The PDK used here is IHP SG13G2 with a modified .lib file: the timing, capacitance and power values were changed, while the .lef, .gds and wire RC files are unchanged. All results below are for the modified .lib, and differ from what the original PDK gives.

$ cat config.mk
export PLATFORM = ihp-sg13g2
export DESIGN_NAME = fb_pixel_writer
export DESIGN_NICKNAME = d
export VERILOG_FILES = /design/src/rtl/fb_pixel_writer.sv
export SDC_FILE = /design/constraint.sdc
export NUM_CORES = 1
export LEC_CHECK = 0
export BUFFER_PORTS_ARGS = -buffer_cell sg13g2_buf_2
export CELL_PAD_IN_SITES_DETAIL_PLACEMENT = 1
export CELL_PAD_IN_SITES_GLOBAL_PLACEMENT = 2
export CORE_MARGIN = 20
export CORE_UTILIZATION = 30
export CTS_BUF_LIST = sg13g2_buf_16
export CTS_CLUSTER_SIZE = 6
export DETAILED_ROUTE_END_ITERATION = 10
export GPL_TIMING_DRIVEN = 0
export LIB_FILES = /design/modified/sg13g2_stdcell_typ_1p20V_25C.lib
export PLACE_DENSITY = 0.69
export RECOVER_POWER = 100
export SYNTH_ARGS = -nofsm -noshare
export SYNTH_HDL_FRONTEND = slang
export SYNTH_SLANG_ARGS = --single-unit
$ cat constraint.sdc
create_clock -name clk_i -period 4.75 [get_ports clk_i]
set_input_delay 0.475 -clock clk_i [delete_from_list [all_inputs] [get_ports clk_i]]
set_output_delay 0.475 -clock clk_i [all_outputs]
set_load 0.005 [all_outputs]
$ cat src/rtl/fb_pixel_writer.sv
// fb_pixel_writer: write port of the 4-bit frame buffer RAM.
// The block turns a raster-ordered valid/ready pixel stream into registered
// RAM write strobes. It also has a full-frame clear engine that fills every
// location with a single colour.
//
//   state    | meaning
//   ---------+------------------------------------------------------------
//   ST_RUN   | stream mode, s_ready_o=1, beats written at the pointer
//   ST_CLEAR | fill mode, one location per cycle at the latched colour
module fb_pixel_writer #(
  parameter int H_RES  = 640,
  parameter int V_RES  = 480,
  parameter int ADDR_W = 19,
  parameter int DATA_W = 4
) (
  input  logic              clk_i,
  input  logic              rst_n_i,
  input  logic              s_valid_i,
  output logic              s_ready_o,
  input  logic [DATA_W-1:0] s_data_i,
  input  logic              s_sof_i,
  input  logic              clear_req_i,
  input  logic [DATA_W-1:0] clear_color_i,
  output logic              busy_o,
  output logic              wr_en_o,
  output logic [ADDR_W-1:0] wr_addr_o,
  output logic [DATA_W-1:0] wr_data_o,
  output logic              frame_done_o,
  output logic              sof_error_o
);

  localparam int XW = (H_RES > 1) ? $clog2(H_RES) : 1;
  localparam int YW = (V_RES > 1) ? $clog2(V_RES) : 1;
  localparam logic [XW-1:0]     X_LAST = XW'(H_RES - 1);
  localparam logic [YW-1:0]     Y_LAST = YW'(V_RES - 1);
  localparam logic [ADDR_W-1:0] P_LAST = ADDR_W'(H_RES * V_RES - 1);

  typedef enum logic {ST_RUN, ST_CLEAR} state_e;

  state_e              state_q;
  logic [XW-1:0]       x_q;
  logic [YW-1:0]       y_q;
  logic [ADDR_W-1:0]   ptr_q;
  logic [DATA_W-1:0]   color_q;
  logic                busy_q;

  // Location of the current beat. A start-of-frame marker forces it to 0.
  logic [XW-1:0]       base_x;
  logic [YW-1:0]       base_y;
  logic [ADDR_W-1:0]   base_ptr;
  logic [XW-1:0]       x_d;
  logic [YW-1:0]       y_d;
  logic [ADDR_W-1:0]   ptr_d;
  logic                last_d;
  logic                accept;

  // Ready depends only on the state. It is held low while reset is asserted.
  assign s_ready_o = rst_n_i && (state_q == ST_RUN);
  assign accept    = s_valid_i && s_ready_o;
  assign busy_o    = busy_q;

  // Advance the raster pointer past the current beat. The x/y counters
  // track line wrap, so the linear address needs no multiplier.
  always_comb begin
    base_x   = s_sof_i ? '0 : x_q;
    base_y   = s_sof_i ? '0 : y_q;
    base_ptr = s_sof_i ? '0 : ptr_q;
    x_d      = base_x + 1'b1;
    y_d      = base_y;
    ptr_d    = base_ptr + 1'b1;
    last_d   = 1'b0;
    if (base_x == X_LAST) begin
      x_d = '0;
      if (base_y == Y_LAST) begin
        y_d    = '0;
        ptr_d  = '0;
        last_d = 1'b1;
      end else begin
        y_d = base_y + 1'b1;
      end
    end
  end

  // Run/clear FSM with registered write strobes and status pulses.
  always_ff @(posedge clk_i or negedge rst_n_i) begin
    if (!rst_n_i) begin
      state_q      <= ST_RUN;
      x_q          <= '0;
      y_q          <= '0;
      ptr_q        <= '0;
      color_q      <= '0;
      busy_q       <= 1'b0;
      wr_en_o      <= 1'b0;
      wr_addr_o    <= '0;
      wr_data_o    <= '0;
      frame_done_o <= 1'b0;
      sof_error_o  <= 1'b0;
    end else begin
      wr_en_o      <= 1'b0;
      frame_done_o <= 1'b0;
      sof_error_o  <= 1'b0;
      case (state_q)
        ST_RUN: begin
          if (accept) begin
            wr_en_o      <= 1'b1;
            wr_addr_o    <= base_ptr;
            wr_data_o    <= s_data_i;
            frame_done_o <= last_d;
            sof_error_o  <= s_sof_i && (ptr_q != '0);
            x_q          <= x_d;
            y_q          <= y_d;
            ptr_q        <= ptr_d;
          end
          // A beat accepted on this edge is written before the clear starts.
          // The pointer is then reused as the clear address.
          if (clear_req_i) begin
            state_q <= ST_CLEAR;
            busy_q  <= 1'b1;
            color_q <= clear_color_i;
            x_q     <= '0;
            y_q     <= '0;
            ptr_q   <= '0;
          end
        end
        ST_CLEAR: begin
          wr_en_o   <= 1'b1;
          wr_addr_o <= ptr_q;
          wr_data_o <= color_q;
          if (ptr_q == P_LAST) begin
            state_q <= ST_RUN;
            busy_q  <= 1'b0;
            ptr_q   <= '0;
          end else begin
            ptr_q <= ptr_q + 1'b1;
          end
        end
        default: state_q <= ST_RUN;
      endcase
    end
  end

endmodule

$ cat ihp-sg13g2_excerpts/config.mk
# Some lines of ihp-sg13g2/config.mk
# The design's config.mk overrides what is set with ?=.
export DONT_USE_CELLS += \
sg13g2_lgcp_1 \
sg13g2_sighold \
sg13g2_slgcp_1 \
sg13g2_dfrbp_2
export MIN_ROUTING_LAYER    ?= Metal2
export MAX_ROUTING_LAYER    ?= Metal5
$ cat ihp-sg13g2_excerpts/tech.lef
# Some lines of ihp-sg13g2/lef/sg13g2_tech.lef
LAYER Metal1
  TYPE ROUTING ;
  DIRECTION HORIZONTAL ;
  PITCH 0.42 ;
  WIDTH 0.16 ;
END Metal1
LAYER Metal2
  TYPE ROUTING ;
  DIRECTION VERTICAL ;
  PITCH 0.48 ;
  WIDTH 0.20 ;
END Metal2
LAYER Metal3
  TYPE ROUTING ;
  DIRECTION HORIZONTAL ;
  PITCH 0.42 ;
  WIDTH 0.20 ;
END Metal3
LAYER Metal4
  TYPE ROUTING ;
  DIRECTION VERTICAL ;
  PITCH 0.48 ;
  WIDTH 0.20 ;
END Metal4
LAYER Metal5
  TYPE ROUTING ;
  DIRECTION HORIZONTAL ;
  PITCH 0.42 ;
  WIDTH 0.20 ;
END Metal5
# Some lines of ihp-sg13g2/lef/sg13g2_stdcell.lef
SITE CoreSite
  CLASS CORE ;
  SIZE 0.48 BY 3.78 ;
END CoreSite
$ cat ihp-sg13g2_excerpts/setRC.tcl
# Some lines of ihp-sg13g2/setRC.tcl
# Resistance in kohm and capacitance in pF, per um of wire. Final timing uses extracted values instead.
set_layer_rc -layer Metal2 -resistance 2.53519E-03 -capacitance 1.69121E-04
set_layer_rc -layer Metal3 -resistance 1.54329E-03 -capacitance 1.82832E-04
set_layer_rc -layer Metal4 -resistance 6.31424E-04 -capacitance 1.66454E-04
set_layer_rc -layer Metal5 -resistance 6.84051E-04 -capacitance 8.57431E-05
set_wire_rc -signal -resistance 2.07259E-03 -capacitance 1.73072E-04
set_wire_rc -clock -resistance 2.48603E-03 -capacitance 1.44812E-04
$ cat ihp-sg13g2_excerpts/modified/cells.lib
/* Modified .lib (not the original IHP SG13G2 values) */
/* Excerpt of the modified library that the flow read. Cells: for some kinds of gate, the type with
   the most instances after synthesis. Some cells of the worst setup path after synthesis are
   included. Some of that path's arcs have their delay table, with only the index points near the
   path's slews and loads. The other tables are samples, cut to their first index points. Everything
   else is left out. */
/* /design/modified/sg13g2_stdcell_typ_1p20V_25C.lib (modified) */
library (sg13g2_stdcell_typ_1p20V_25C) {
  delay_model : table_lookup;
  capacitive_load_unit (1,pf);
  leakage_power_unit : "1pW";
  time_unit : "1ns";
  voltage_unit : "1V";
  nom_voltage : 1.2;
  power_lut_template (POWER_7x7ds1) {
    variable_1 : input_transition_time;
    variable_2 : total_output_net_capacitance;
  }
  lu_table_template (TIMING_DELAY_7x7ds1) {
    variable_1 : input_net_transition;
    variable_2 : total_output_net_capacitance;
  }
  power_lut_template (passive_POWER_7x1ds1) {
    variable_1 : input_transition_time;
  }
  cell (sg13g2_a21oi_1) {
    area : 9.072;
    cell_leakage_power : 156.833;
    pin (Y) {
      direction : "output";
      function : "!((A1*A2)+B1)";
    }
    pin (A1) {
      direction : "input";
      capacitance : 0.00337559;
      rise_capacitance : 0.00334423;
      fall_capacitance : 0.00340695;
    }
    pin (A2) {
      direction : "input";
      capacitance : 0.00341543;
      rise_capacitance : 0.00346732;
      fall_capacitance : 0.00336354;
    }
    pin (B1) {
      direction : "input";
      capacitance : 0.00322368;
      rise_capacitance : 0.00330266;
      fall_capacitance : 0.00314472;
    }
  }
  cell (sg13g2_a21oi_2) {
    area : 14.5152;
    pin (Y) {
      direction : "output";
      function : "!((A1*A2)+B1)";
      timing () {
        related_pin : "A2";
        timing_sense : negative_unate;
        timing_type : combinational;
        cell_rise (TIMING_DELAY_7x7ds1) {
          index_1 ("0.0966, 0.174, 0.3294, 0.6408");
          index_2 ("0.001, 0.0468");
          values ( \
            "0.0926873, 0.25825", \
            "0.111551, 0.291095", \
            "0.135751, 0.349115", \
            "0.164451, 0.441871" \
          );
        }
      }
    }
    pin (A1) {
      direction : "input";
      capacitance : 0.0065106;
      rise_capacitance : 0.00644908;
      fall_capacitance : 0.00657212;
    }
    pin (A2) {
      direction : "input";
      capacitance : 0.00680991;
      rise_capacitance : 0.00691192;
      fall_capacitance : 0.0067079;
    }
    pin (B1) {
      direction : "input";
      capacitance : 0.00631692;
      rise_capacitance : 0.00647545;
      fall_capacitance : 0.00615839;
    }
  }
  cell (sg13g2_and2_1) {
    area : 9.072;
    cell_leakage_power : 163.756;
    pin (X) {
      direction : "output";
      function : "(A*B)";
      timing () {
        related_pin : "A";
        timing_sense : positive_unate;
        timing_type : combinational;
        cell_rise (TIMING_DELAY_7x7ds1) {
          index_1 ("0.0186, 0.0966");
          index_2 ("0.001, 0.0234");
          values ( \
            "0.0861867, 0.175607", \
            "0.128033, 0.218719" \
          );
        }
      }
    }
    pin (A) {
      direction : "input";
      capacitance : 0.00246628;
      rise_capacitance : 0.00246804;
      fall_capacitance : 0.00246452;
    }
    pin (B) {
      direction : "input";
      capacitance : 0.00246004;
      rise_capacitance : 0.00251181;
      fall_capacitance : 0.00240826;
    }
  }
  cell (sg13g2_buf_1) {
    area : 7.2576;
    cell_leakage_power : 207.396;
    pin (X) {
      direction : "output";
      function : "A";
    }
    pin (A) {
      direction : "input";
      capacitance : 0.00307821;
      rise_capacitance : 0.00311811;
      fall_capacitance : 0.00303831;
    }
  }
  cell (sg13g2_buf_4) {
    area : 14.5152;
    pin (X) {
      direction : "output";
      function : "A";
      timing () {
        related_pin : "A";
        timing_sense : positive_unate;
        timing_type : combinational;
        cell_rise (TIMING_DELAY_7x7ds1) {
          index_1 ("0.0186, 0.0966, 0.174, 0.3294");
          index_2 ("0.001, 0.0936");
          values ( \
            "0.0765317, 0.15819", \
            "0.121567, 0.204502", \
            "0.153435, 0.239041", \
            "0.200897, 0.292299" \
          );
        }
      }
    }
    pin (A) {
      direction : "input";
      capacitance : 0.00503492;
      rise_capacitance : 0.00524851;
      fall_capacitance : 0.00482135;
    }
  }
  cell (sg13g2_dfrbpq_1) {
    area : 48.9888;
    cell_leakage_power : 546.252;
    pin (Q) {
      direction : "output";
      function : "IQ";
      timing () {
        related_pin : "CLK";
        timing_sense : non_unate;
        timing_type : rising_edge;
        cell_rise (TIMING_DELAY_7x7ds1) {
          index_1 ("0.0186, 0.0966, 0.174");
          index_2 ("0.001, 0.0234");
          values ( \
            "0.207895, 0.294669", \
            "0.257864, 0.345404", \
            "0.292004, 0.379383" \
          );
        }
      }
    }
    pin (CLK) {
      direction : "input";
      capacitance : 0.00307434;
      rise_capacitance : 0.00329598;
      fall_capacitance : 0.00281577;
      internal_power () {
        rise_power (passive_POWER_7x1ds1) {
          index_1 ("0.0186, 0.0966, 0.174");
          values ( \
            "0.0169016, 0.0163106, 0.016351" \
          );
        }
      }
    }
    pin (D) {
      direction : "input";
      capacitance : 0.00157578;
      rise_capacitance : 0.00156458;
      fall_capacitance : 0.00158699;
    }
    pin (RESET_B) {
      direction : "input";
      capacitance : 0.00564619;
      rise_capacitance : 0.00565721;
      fall_capacitance : 0.005637;
    }
    ff (IQ,IQN) {
      clear : "RESET_B'";
      clocked_on : "CLK";
      next_state : "D";
    }
  }
  cell (sg13g2_inv_1) {
    area : 5.4432;
    cell_leakage_power : 87.5744;
    pin (Y) {
      direction : "output";
      function : "!(A)";
      timing () {
        related_pin : "A";
        timing_sense : negative_unate;
        timing_type : combinational;
        cell_rise (TIMING_DELAY_7x7ds1) {
          index_1 ("0.0186, 0.0966");
          index_2 ("0.001, 0.0234, 0.039");
          values ( \
            "0.0183026, 0.0755582, 0.114042", \
            "0.0354517, 0.113367, 0.153384" \
          );
        }
      }
    }
    pin (A) {
      direction : "input";
      capacitance : 0.00410045;
      rise_capacitance : 0.00417446;
      fall_capacitance : 0.00402647;
    }
  }
  cell (sg13g2_mux2_1) {
    area : 18.144;
    cell_leakage_power : 384.289;
    pin (X) {
      direction : "output";
      function : "(!S*A0)+(S*A1)";
      timing () {
        related_pin : "A0";
        timing_sense : positive_unate;
        timing_type : combinational;
        cell_rise (TIMING_DELAY_7x7ds1) {
          index_1 ("0.0186, 0.0966, 0.174");
          index_2 ("0.001, 0.0234, 0.039");
          values ( \
            "0.0964255, 0.182619, 0.236797", \
            "0.13977, 0.226369, 0.280665", \
            "0.169266, 0.256955, 0.311426" \
          );
        }
      }
    }
    pin (A0) {
      direction : "input";
      capacitance : 0.00305861;
      rise_capacitance : 0.00310531;
      fall_capacitance : 0.00301189;
    }
    pin (A1) {
      direction : "input";
      capacitance : 0.00317307;
      rise_capacitance : 0.00321959;
      fall_capacitance : 0.00312655;
    }
    pin (S) {
      direction : "input";
      capacitance : 0.00555534;
      rise_capacitance : 0.00560625;
      fall_capacitance : 0.00550443;
    }
  }
  cell (sg13g2_nand2_1) {
    area : 7.2576;
    cell_leakage_power : 101.557;
    pin (Y) {
      direction : "output";
      function : "!(A*B)";
      internal_power () {
        related_pin : "B";
        rise_power (POWER_7x7ds1) {
          index_1 ("0.0186, 0.0966, 0.174");
          index_2 ("0.001, 0.0234, 0.039");
          values ( \
            "0.00320331, 0.00344559, 0.00340506", \
            "0.00295279, 0.00322205, 0.00323058", \
            "0.00314384, 0.00312078, 0.00318172" \
          );
        }
      }
    }
    pin (A) {
      direction : "input";
      capacitance : 0.00401144;
      rise_capacitance : 0.00406942;
      fall_capacitance : 0.00395347;
    }
    pin (B) {
      direction : "input";
      capacitance : 0.00413959;
      rise_capacitance : 0.00430348;
      fall_capacitance : 0.00397568;
    }
  }
  cell (sg13g2_nand2b_1) {
    area : 9.072;
    pin (Y) {
      direction : "output";
      function : "!(!A_N*B)";
      timing () {
        related_pin : "A_N";
        timing_sense : positive_unate;
        timing_type : combinational;
        cell_fall (TIMING_DELAY_7x7ds1) {
          index_1 ("0.0186, 0.0966");
          index_2 ("0.001, 0.0234");
          values ( \
            "0.0501202, 0.126949", \
            "0.0758865, 0.15319" \
          );
        }
      }
    }
    pin (A_N) {
      direction : "input";
      capacitance : 0.00311663;
      rise_capacitance : 0.00315822;
      fall_capacitance : 0.00307504;
    }
    pin (B) {
      direction : "input";
      capacitance : 0.00420526;
      rise_capacitance : 0.00436976;
      fall_capacitance : 0.00404079;
    }
  }
  cell (sg13g2_nand4_1) {
    area : 10.8864;
    pin (Y) {
      direction : "output";
      function : "!(A*B*C*D)";
      timing () {
        related_pin : "D";
        timing_sense : negative_unate;
        timing_type : combinational;
        cell_fall (TIMING_DELAY_7x7ds1) {
          index_1 ("0.174, 0.3294, 0.6408");
          index_2 ("0.001, 0.0234");
          values ( \
            "0.1012, 0.250749", \
            "0.121992, 0.283212", \
            "0.150107, 0.337902" \
          );
        }
      }
    }
    pin (A) {
      direction : "input";
      capacitance : 0.00399073;
      rise_capacitance : 0.00403443;
      fall_capacitance : 0.00394702;
    }
    pin (B) {
      direction : "input";
      capacitance : 0.00418437;
      rise_capacitance : 0.0043187;
      fall_capacitance : 0.00405003;
    }
    pin (C) {
      direction : "input";
      capacitance : 0.00421041;
      rise_capacitance : 0.0043624;
      fall_capacitance : 0.00405841;
    }
    pin (D) {
      direction : "input";
      capacitance : 0.00416908;
      rise_capacitance : 0.00433857;
      fall_capacitance : 0.00399961;
    }
  }
  cell (sg13g2_nor2_1) {
    area : 7.2576;
    cell_leakage_power : 92.8743;
    pin (Y) {
      direction : "output";
      function : "!(A+B)";
      timing () {
        related_pin : "A";
        timing_sense : negative_unate;
        timing_type : combinational;
        cell_fall (TIMING_DELAY_7x7ds1) {
          index_1 ("0.0186, 0.0966, 0.174");
          index_2 ("0.001, 0.0234");
          values ( \
            "0.033697, 0.102724", \
            "0.0689252, 0.165151", \
            "0.0891273, 0.212584" \
          );
        }
      }
    }
    pin (A) {
      direction : "input";
      capacitance : 0.00425695;
      rise_capacitance : 0.00421705;
      fall_capacitance : 0.00429685;
    }
    pin (B) {
      direction : "input";
      capacitance : 0.00408668;
      rise_capacitance : 0.00418988;
      fall_capacitance : 0.00398348;
    }
  }
  cell (sg13g2_nor3_2) {
    area : 16.3296;
    pin (Y) {
      direction : "output";
      function : "!(A+B+C)";
      timing () {
        related_pin : "A";
        timing_sense : negative_unate;
        timing_type : combinational;
        cell_rise (TIMING_DELAY_7x7ds1) {
          index_1 ("0.0186, 0.0966, 0.174, 0.3294");
          index_2 ("0.001, 0.0468");
          values ( \
            "0.0935593, 0.367847", \
            "0.127153, 0.404507", \
            "0.147098, 0.433635", \
            "0.172234, 0.486156" \
          );
        }
      }
    }
    pin (A) {
      direction : "input";
      capacitance : 0.00806357;
      rise_capacitance : 0.00797147;
      fall_capacitance : 0.00815566;
    }
    pin (B) {
      direction : "input";
      capacitance : 0.00805252;
      rise_capacitance : 0.00805021;
      fall_capacitance : 0.00805482;
    }
    pin (C) {
      direction : "input";
      capacitance : 0.00780059;
      rise_capacitance : 0.00804041;
      fall_capacitance : 0.00756076;
    }
  }
  cell (sg13g2_o21ai_1) {
    area : 9.072;
    cell_leakage_power : 130.439;
    pin (Y) {
      direction : "output";
      function : "!((A1+A2)*B1)";
      timing () {
        related_pin : "A1";
        timing_sense : negative_unate;
        timing_type : combinational;
        cell_rise (TIMING_DELAY_7x7ds1) {
          index_1 ("0.0186, 0.0966");
          index_2 ("0.001, 0.0234, 0.039");
          values ( \
            "0.0848887, 0.284006, 0.42035", \
            "0.121092, 0.325161, 0.461863" \
          );
        }
      }
      internal_power () {
        related_pin : "B1";
        rise_power (POWER_7x7ds1) {
          index_1 ("0.0186, 0.0966");
          index_2 ("0.001, 0.0234, 0.039");
          values ( \
            "0.00220946, 0.00287948, 0.00286953", \
            "0.00200937, 0.00257155, 0.00262239" \
          );
        }
      }
    }
    pin (A1) {
      direction : "input";
      capacitance : 0.00418072;
      rise_capacitance : 0.00429558;
      fall_capacitance : 0.00406586;
    }
    pin (A2) {
      direction : "input";
      capacitance : 0.00414234;
      rise_capacitance : 0.00437415;
      fall_capacitance : 0.00391054;
    }
    pin (B1) {
      direction : "input";
      capacitance : 0.00397994;
      rise_capacitance : 0.00409153;
      fall_capacitance : 0.00386835;
    }
  }
  cell (sg13g2_or3_1) {
    area : 12.7008;
    cell_leakage_power : 123.142;
    pin (X) {
      direction : "output";
      function : "(A+B+C)";
      timing () {
        related_pin : "A";
        timing_sense : positive_unate;
        timing_type : combinational;
        cell_rise (TIMING_DELAY_7x7ds1) {
          index_1 ("0.0186, 0.0966, 0.174");
          index_2 ("0.001, 0.0234");
          values ( \
            "0.0529362, 0.108402", \
            "0.0864624, 0.142251", \
            "0.109256, 0.16594" \
          );
        }
      }
    }
    pin (A) {
      direction : "input";
      capacitance : 0.00313902;
      rise_capacitance : 0.00315182;
      fall_capacitance : 0.00312623;
    }
    pin (B) {
      direction : "input";
      capacitance : 0.00305843;
      rise_capacitance : 0.0031029;
      fall_capacitance : 0.00301396;
    }
    pin (C) {
      direction : "input";
      capacitance : 0.00290773;
      rise_capacitance : 0.00302426;
      fall_capacitance : 0.0027912;
    }
  }
  cell (sg13g2_xor2_1) {
    area : 14.5152;
    cell_leakage_power : 177.424;
    pin (X) {
      direction : "output";
      function : "(A^B)";
      timing () {
        related_pin : "A";
        timing_sense : non_unate;
        timing_type : combinational;
        cell_rise (TIMING_DELAY_7x7ds1) {
          index_1 ("0.0186, 0.0966");
          index_2 ("0.001, 0.0234");
          values ( \
            "0.0452192, 0.146814", \
            "0.0672515, 0.172301" \
          );
        }
      }
    }
    pin (A) {
      direction : "input";
      capacitance : 0.00758376;
      rise_capacitance : 0.00767402;
      fall_capacitance : 0.00749348;
    }
    pin (B) {
      direction : "input";
      capacitance : 0.00677901;
      rise_capacitance : 0.00688614;
      fall_capacitance : 0.00667187;
    }
  }
}
Results with the modified .lib:
Word-level counts from Yosys, hierarchy flattened
Index checks and enable logic that the tools add are counted.
Word-level totals
  flip-flop bits (word level): 70
  bits of input ports: 13
Cells by class
  add/subtract/negate cells: 4
  equal/unequal tests: 7
  mux-type cells: 34
  bitwise logic cells: 1
  reductions and logical operators: 8
Operators with widths (number)
  $mux W19: 7
  $pmux W19 S2: 2
  $mux W9: 5
  $mux W10: 4
  $add A19 B1 Y19 const B: 2
  $eq A19 B19 Y1 const B: 1
  $reduce_bool A19 Y1: 1
  $mux W1: 11
  $add A10 B1 Y10 const B: 1
  $eq A10 B10 Y1 const B: 1
  $add A9 B1 Y9 const B: 1
  $eq A9 B9 Y1 const B: 1
  $pmux W4 S2: 1
  $pmux W1 S2: 3
  $reduce_and A2 Y1: 3
  $mux W4: 1
  $ne A2 B2 Y1 const B: 2
  $logic_and A1 B1 Y1: 3
  $ne A3 B3 Y1 const B: 1
  $ne A2 B1 Y1 const B: 1
  $reduce_bool A2 Y1: 1
  $not A1 Y1: 1

Logic depth before layout (Yosys ltp)
  depth after elaboration: 7
  mapped depth: 7
  mapped depth without buffers: 5

Worst setup path before layout
OpenSTA, ideal clock, no wires.
  path type: input to register
  from: input port s_sof_i
  to: register ptr_q[10]
  setup time: 0.164 ns
  arrival time: 1.618 ns
  slack: 2.968 ns
  cell stages on the path: 6
  buffers on the path: 1
  path through: nand2b_1 > nor3_2 > nand4_1 > a21oi_2 > buf_4 > nor2_1
Between the ends
  word-level cells in the longest chain between the ends: 7
RTL lines
  from (decl): RTL line 21  | input logic s_sof_i,
  $mux W19 or $mux W9 (tied branches): RTL line 67, 66
  $add A19 B1 Y19 or $eq A9 B9 Y1 (tied branches): RTL line 70, 74
  $mux W19: RTL line 74  | if (base_y == Y_LAST) begin
  $mux W19 (*): RTL line 72  | if (base_x == X_LAST) begin
  $mux W19 (*): RTL line 104  | if (accept) begin
  $mux W19 (*): RTL line 116  | if (clear_req_i) begin
  $pmux W19 S2 (*): RTL line 102  | case (state_q)
  to (signal assigned): RTL line 112  | ptr_q <= ptr_d;
  to (signal assigned): RTL line 134  | ptr_q <= ptr_q + 1'b1;
  to (decl): RTL line 43  | logic [ADDR_W-1:0] ptr_q;
Mark *: on every way between the ends. The rest lies on a longest branch, timed or not. The select of a mux whose other input is x is not followed.
A chain may end at the register's enable or synchronous reset.

Worst setup path after layout
  from: input port s_sof_i
  to: register ptr_q[17]
The elaborated chain is that of the path after synthesis.

The excerpt's cells in the synthesized netlist
Instances and area
  dfrbpq_1: number 70, area of all instances 3429.2 um^2
  nand2_1: number 65, area of all instances 471.7 um^2
  o21ai_1: number 41, area of all instances 372.0 um^2
  a21oi_1: number 26, area of all instances 235.9 um^2
  nor2_1: number 26, area of all instances 188.7 um^2
  nand4_1: number 23, area of all instances 250.4 um^2
  buf_1: number 18, area of all instances 130.6 um^2
  xor2_1: number 13, area of all instances 188.7 um^2
  and2_1: number 11, area of all instances 99.8 um^2
  inv_1: number 11, area of all instances 59.9 um^2
  nand2b_1: number 5, area of all instances 45.4 um^2
  mux2_1: number 4, area of all instances 72.6 um^2
  nor3_2: number 3, area of all instances 49.0 um^2
  or3_1: number 3, area of all instances 38.1 um^2
  a21oi_2: number 1, area of all instances 14.5 um^2
  buf_4: number 1, area of all instances 14.5 um^2
  other types (14): number 66, area of all instances 723.8 um^2
  all cells: number 387, area of all instances 6384.7 um^2

Cell delays on the worst setup path before layout
OpenSTA, ideal clock, no wires.
Start of the path
  path type: input to register
  input arrival: 0.4750 ns
Arcs
  nand2b_1: pins A_N to Y, edge in and out fall to fall, input slew 0.0000 ns, load capacitance 0.0206 pF, cell delay 0.1112 ns
  nor3_2: pins A to Y, edge in and out fall to rise, input slew 0.1062 ns, load capacitance 0.0304 pF, cell delay 0.3084 ns
  nand4_1: pins D to Y, edge in and out rise to fall, input slew 0.3019 ns, load capacitance 0.0222 pF, cell delay 0.2689 ns
  a21oi_2: pins A2 to Y, edge in and out fall to rise, input slew 0.2375 ns, load capacitance 0.0221 pF, cell delay 0.2104 ns
  buf_4: pins A to X, edge in and out rise to rise, input slew 0.1602 ns, load capacitance 0.0422 pF, cell delay 0.1856 ns
  nor2_1: pins A to Y, edge in and out rise to fall, input slew 0.0681 ns, load capacitance 0.0016 pF, cell delay 0.0583 ns
At the end point
  arrival time: 1.6178 ns
  required time: 4.5863 ns
  slack: 2.9685 ns

Results with the modified .lib:
==> impl_metrics.py <==
metrics = {
    "clock_network": {
        "post-cts-setup-buffers": 0,
        "cts_made_buffers": 17,
        "cts_max_level": 4,
        "cts_hold_buf": 0,
        "clkLatencyLatePin_ps": 270,
        "cts_buffer_depth": 2,
        "clkSinkCount": 70,
        "cts_root_buffer": "buf_16",
        "cts_tree": "done",
        "clk_pin_slew_worst_paths_ps": 30,
        "cts_resized": 0,
    },
    "setup_path": {
        "path_cells": "buf_1, buf_1, nand3b_1, nor3_1, nand4_1, a21oi_1, dlygate4sd2_1, buf_1, nor2_1",
        "startpoint_type": "primary input",
        "cp.arrival_ps": 2860,
        "worstSetupPathType": "in -> reg",
        "worst_setup_path_end_kind": "flop",
        "cp_num_buf_inv": 4,
        "path_common_cell": "buf_1",
        "worstPathRequired_ps": 4840,
        "critical-path-max-stage-delay_ps": 440,
        "crit_fanout": 8,
        "cp_slowest_cell": "nor3_1",
        "path_delay_family": "simple AND/OR/NAND/NOR gates",
    },
    "finish": {
        "final_cells": 487,
        "drive_above_1_share": 0.0862,
        "postLayoutCoreUtil": 0.382,
        "n_antenna_cell": 0,
        "area_growth_pct": 21.7,
        "layout.nets": 492,
    },
    "floorplan": {
        "core_sq_um": 20300,
        "dieArea_sq_um": 34600,
        "die_width_um": 186,
        "io_pins": 41,
        "taps": 0,
        "rows": 37,
        "initial_core_util": 0.314,
        "fp.dieH_um": 186,
    },
    "yosys": {
        "yosysTopAreaCell": "dfrbpq_1",
        "yosysUniqueCellTypes": 30,
        "yosysWarnings": 1,
        "netlist_instances": 387,
        "synth.most_common_cell": "dfrbpq_1",
        "synthFlopType": "dfrbpq_1",
        "synth_nets": 400,
        "synth_top_area_frac": 0.537,
        "synthTopCellsByCount": "dfrbpq_1 (70), nand2_1 (65), o21ai_1 (41)",
        "synth_seq_cells": 70,
        "syn_area_per_cell_sq_um": 16.5,
        "ys_seq_area_frac": 0.537,
        "netlist_area_sq_um": 6380,
        "synth_area_leaders": "dfrbpq_1 (54%), nand2_1 (7.4%), o21ai_1 (5.8%)",
    },
    "timing": {
        "fin_ws_ps": 1990,
        "rsz0062_at_grt": "no",
        "tightest_slew_ps": 551,
        "slew_headroom": 0.780,
        "worst_hold_slack_ps": 365,
        "finalCritPeriodShare": 0.582,
        "clock.fmax_mhz": 362,
        "finalHoldViolations": 0,
        "drv_slew": 0,
        "fin_skew_ps": 9.48,
        "setup_violations": 0,
        "setup_tns_ps": 0,
        "min_period_ps": 2760,
        "drv_fanout": 1,
    },
    "global_route": {
        "grt_usage": 0.0568,
        "grt_max_degree": 17,
        "grt_antenna_before_repair": 0,
        "grt_pass1_wl_um": 22000,
        "grt-ovfl-total": 0,
        "grt_pass1_vias": 3327,
    },
    "status": {
        "status": "finished with violations",
        "failed_checks": "fanout limit",
    },
    "route": {
        "vias": 3073,
        "drt_iter0_markers": 136,
        "wl_per_cell_um": 28.3,
        "ant_nets": 0,
        "drt-pass1-iter-count": 4,
        "routed_wl_um": 13800,
        "drc_errors": 0,
        "avgViaCountPerCell": 6.31,
    },
    "place": {
        "place_inst": 460,
        "place_congestion": 0.493,
        "portBuffers": 40,
        "dpl.hpwl_um": 10300,
        "dp_slack_ps": 1640,
    },
    "worst_hold_path": {
        "hold_class": "reg -> reg",
    },
    "run": {
        "max-cap-violations": 0,
    },
    "power": {
        "power_density_nw_per_um2": 324,
        "leakage_nw": 1270,
        "irDropWorstVdd_mv": 2.93,
    },
}
-- worst reg2reg max path: cells and delay by family, from the launching register on --
kind | cells | stage delay, ps
DFF | 1 | 310
and+or+nand+nor | 4 | 1170
AOI/OAI and AO/OA | 1 | 390
buffers and inverters | 2 | 570
-- kinds of logic after synthesis --
logic type | Yosys count | share of synthesized area
AO/OA/AOI/OAI | 77 | 0.115
XOR/XNOR | 18 | 0.0409
buffers and inverters | 30 | 0.0321
flip-flops | 70 | 0.537
multiplexers | 4 | 0.0114
AND/OR/NAND/NOR | 188 | 0.264
-- final timing paths --
| kind | startpoint | endpoint | slack [ps] | cells after the start |
|---|---|---|---|---|
| min | wr_addr_o[11] | wr_addr_o[11] | 370 | 2 |
| min in group asynchronous | rst_n_i | wr_addr_o[8] | 850 | 3 |
| max reg2reg | x_q[3] | ptr_q[17] | 2150 | 7 |
| max | s_sof_i | ptr_q[17] | 1990 | 9 |
| max in group asynchronous | rst_n_i | wr_addr_o[11] | 3230 | 5 |
| min reg2reg | wr_addr_o[11] | wr_addr_o[11] | 370 | 2 |
-- cell usage in the layout, fill, tap and decap left out, types with 2 or more instances in the layout --
master,count
nand2b_1,5
buf_1,70
nor3_1,9
and3_1,4
and4_1,4
a21oi_1,27
o21ai_1,41
nand2_1,65
a21o_1,4
a22oi_1,4
xnor2_1,5
or4_1,2
nand3_1,16
nor2_1,26
and2_1,11
mux2_1,4
nand3b_1,2
nor4_1,8
nand4_1,23
dfrbpq_1,70
xor2_1,13
buf_16,17
or3_1,3
nor3_2,3
inv_1,21
nor2b_1,5
buf_2,21
-- flip-flops by register name, indices dropped and copies added (netlist names) --
signal	cells
wr_data_o	4
x_q	10
sof_error_o	1
y_q	9
frame_done_o	1
wr_en_o	1
state_q	1
wr_addr_o	19
busy_o	1
color_q	4
ptr_q	19
-- cell type report --
class / instances / area (sq um)
inverters: 11 / 59.9
fillers: 1427 / 12600
clock buffers: 17 / 771
flip-flops and latches: 70 / 3430
clock inverters: 10 / 54.4
plain buffers: 19 / 145
repair buffers: 73 / 568
multi-input cells: 287 / 2750
-- where the power goes --
group | switching [W] | internal [W]
Clock | 0.000255 | 0.000688
Combinational | 0.0000702 | 0.0000833
Sequential | 0.0000548 | 0.00137
-- layer usage --
layer | GRT usage | routed length [um] | vias up
Metal1 | - | - | 1611
Metal2 | 0.137 | 7240 | 1429
Metal3 | 0.0938 | 6400 | 33
Metal4 | 0.000655 | 157 | 0
Metal5 | 0 | 0 | -
-- metrics by stage --
stage                     cell area [sq um]  power, W
after global placement                 6750   0.00159
after CTS                              7810   0.00254
after detailed placement               6990   0.00159
after floorplan                        6380   0.00151
final                                  7770   0.00252
after global routing                   7770   0.00258
Power figures use the tool's default switching activity.
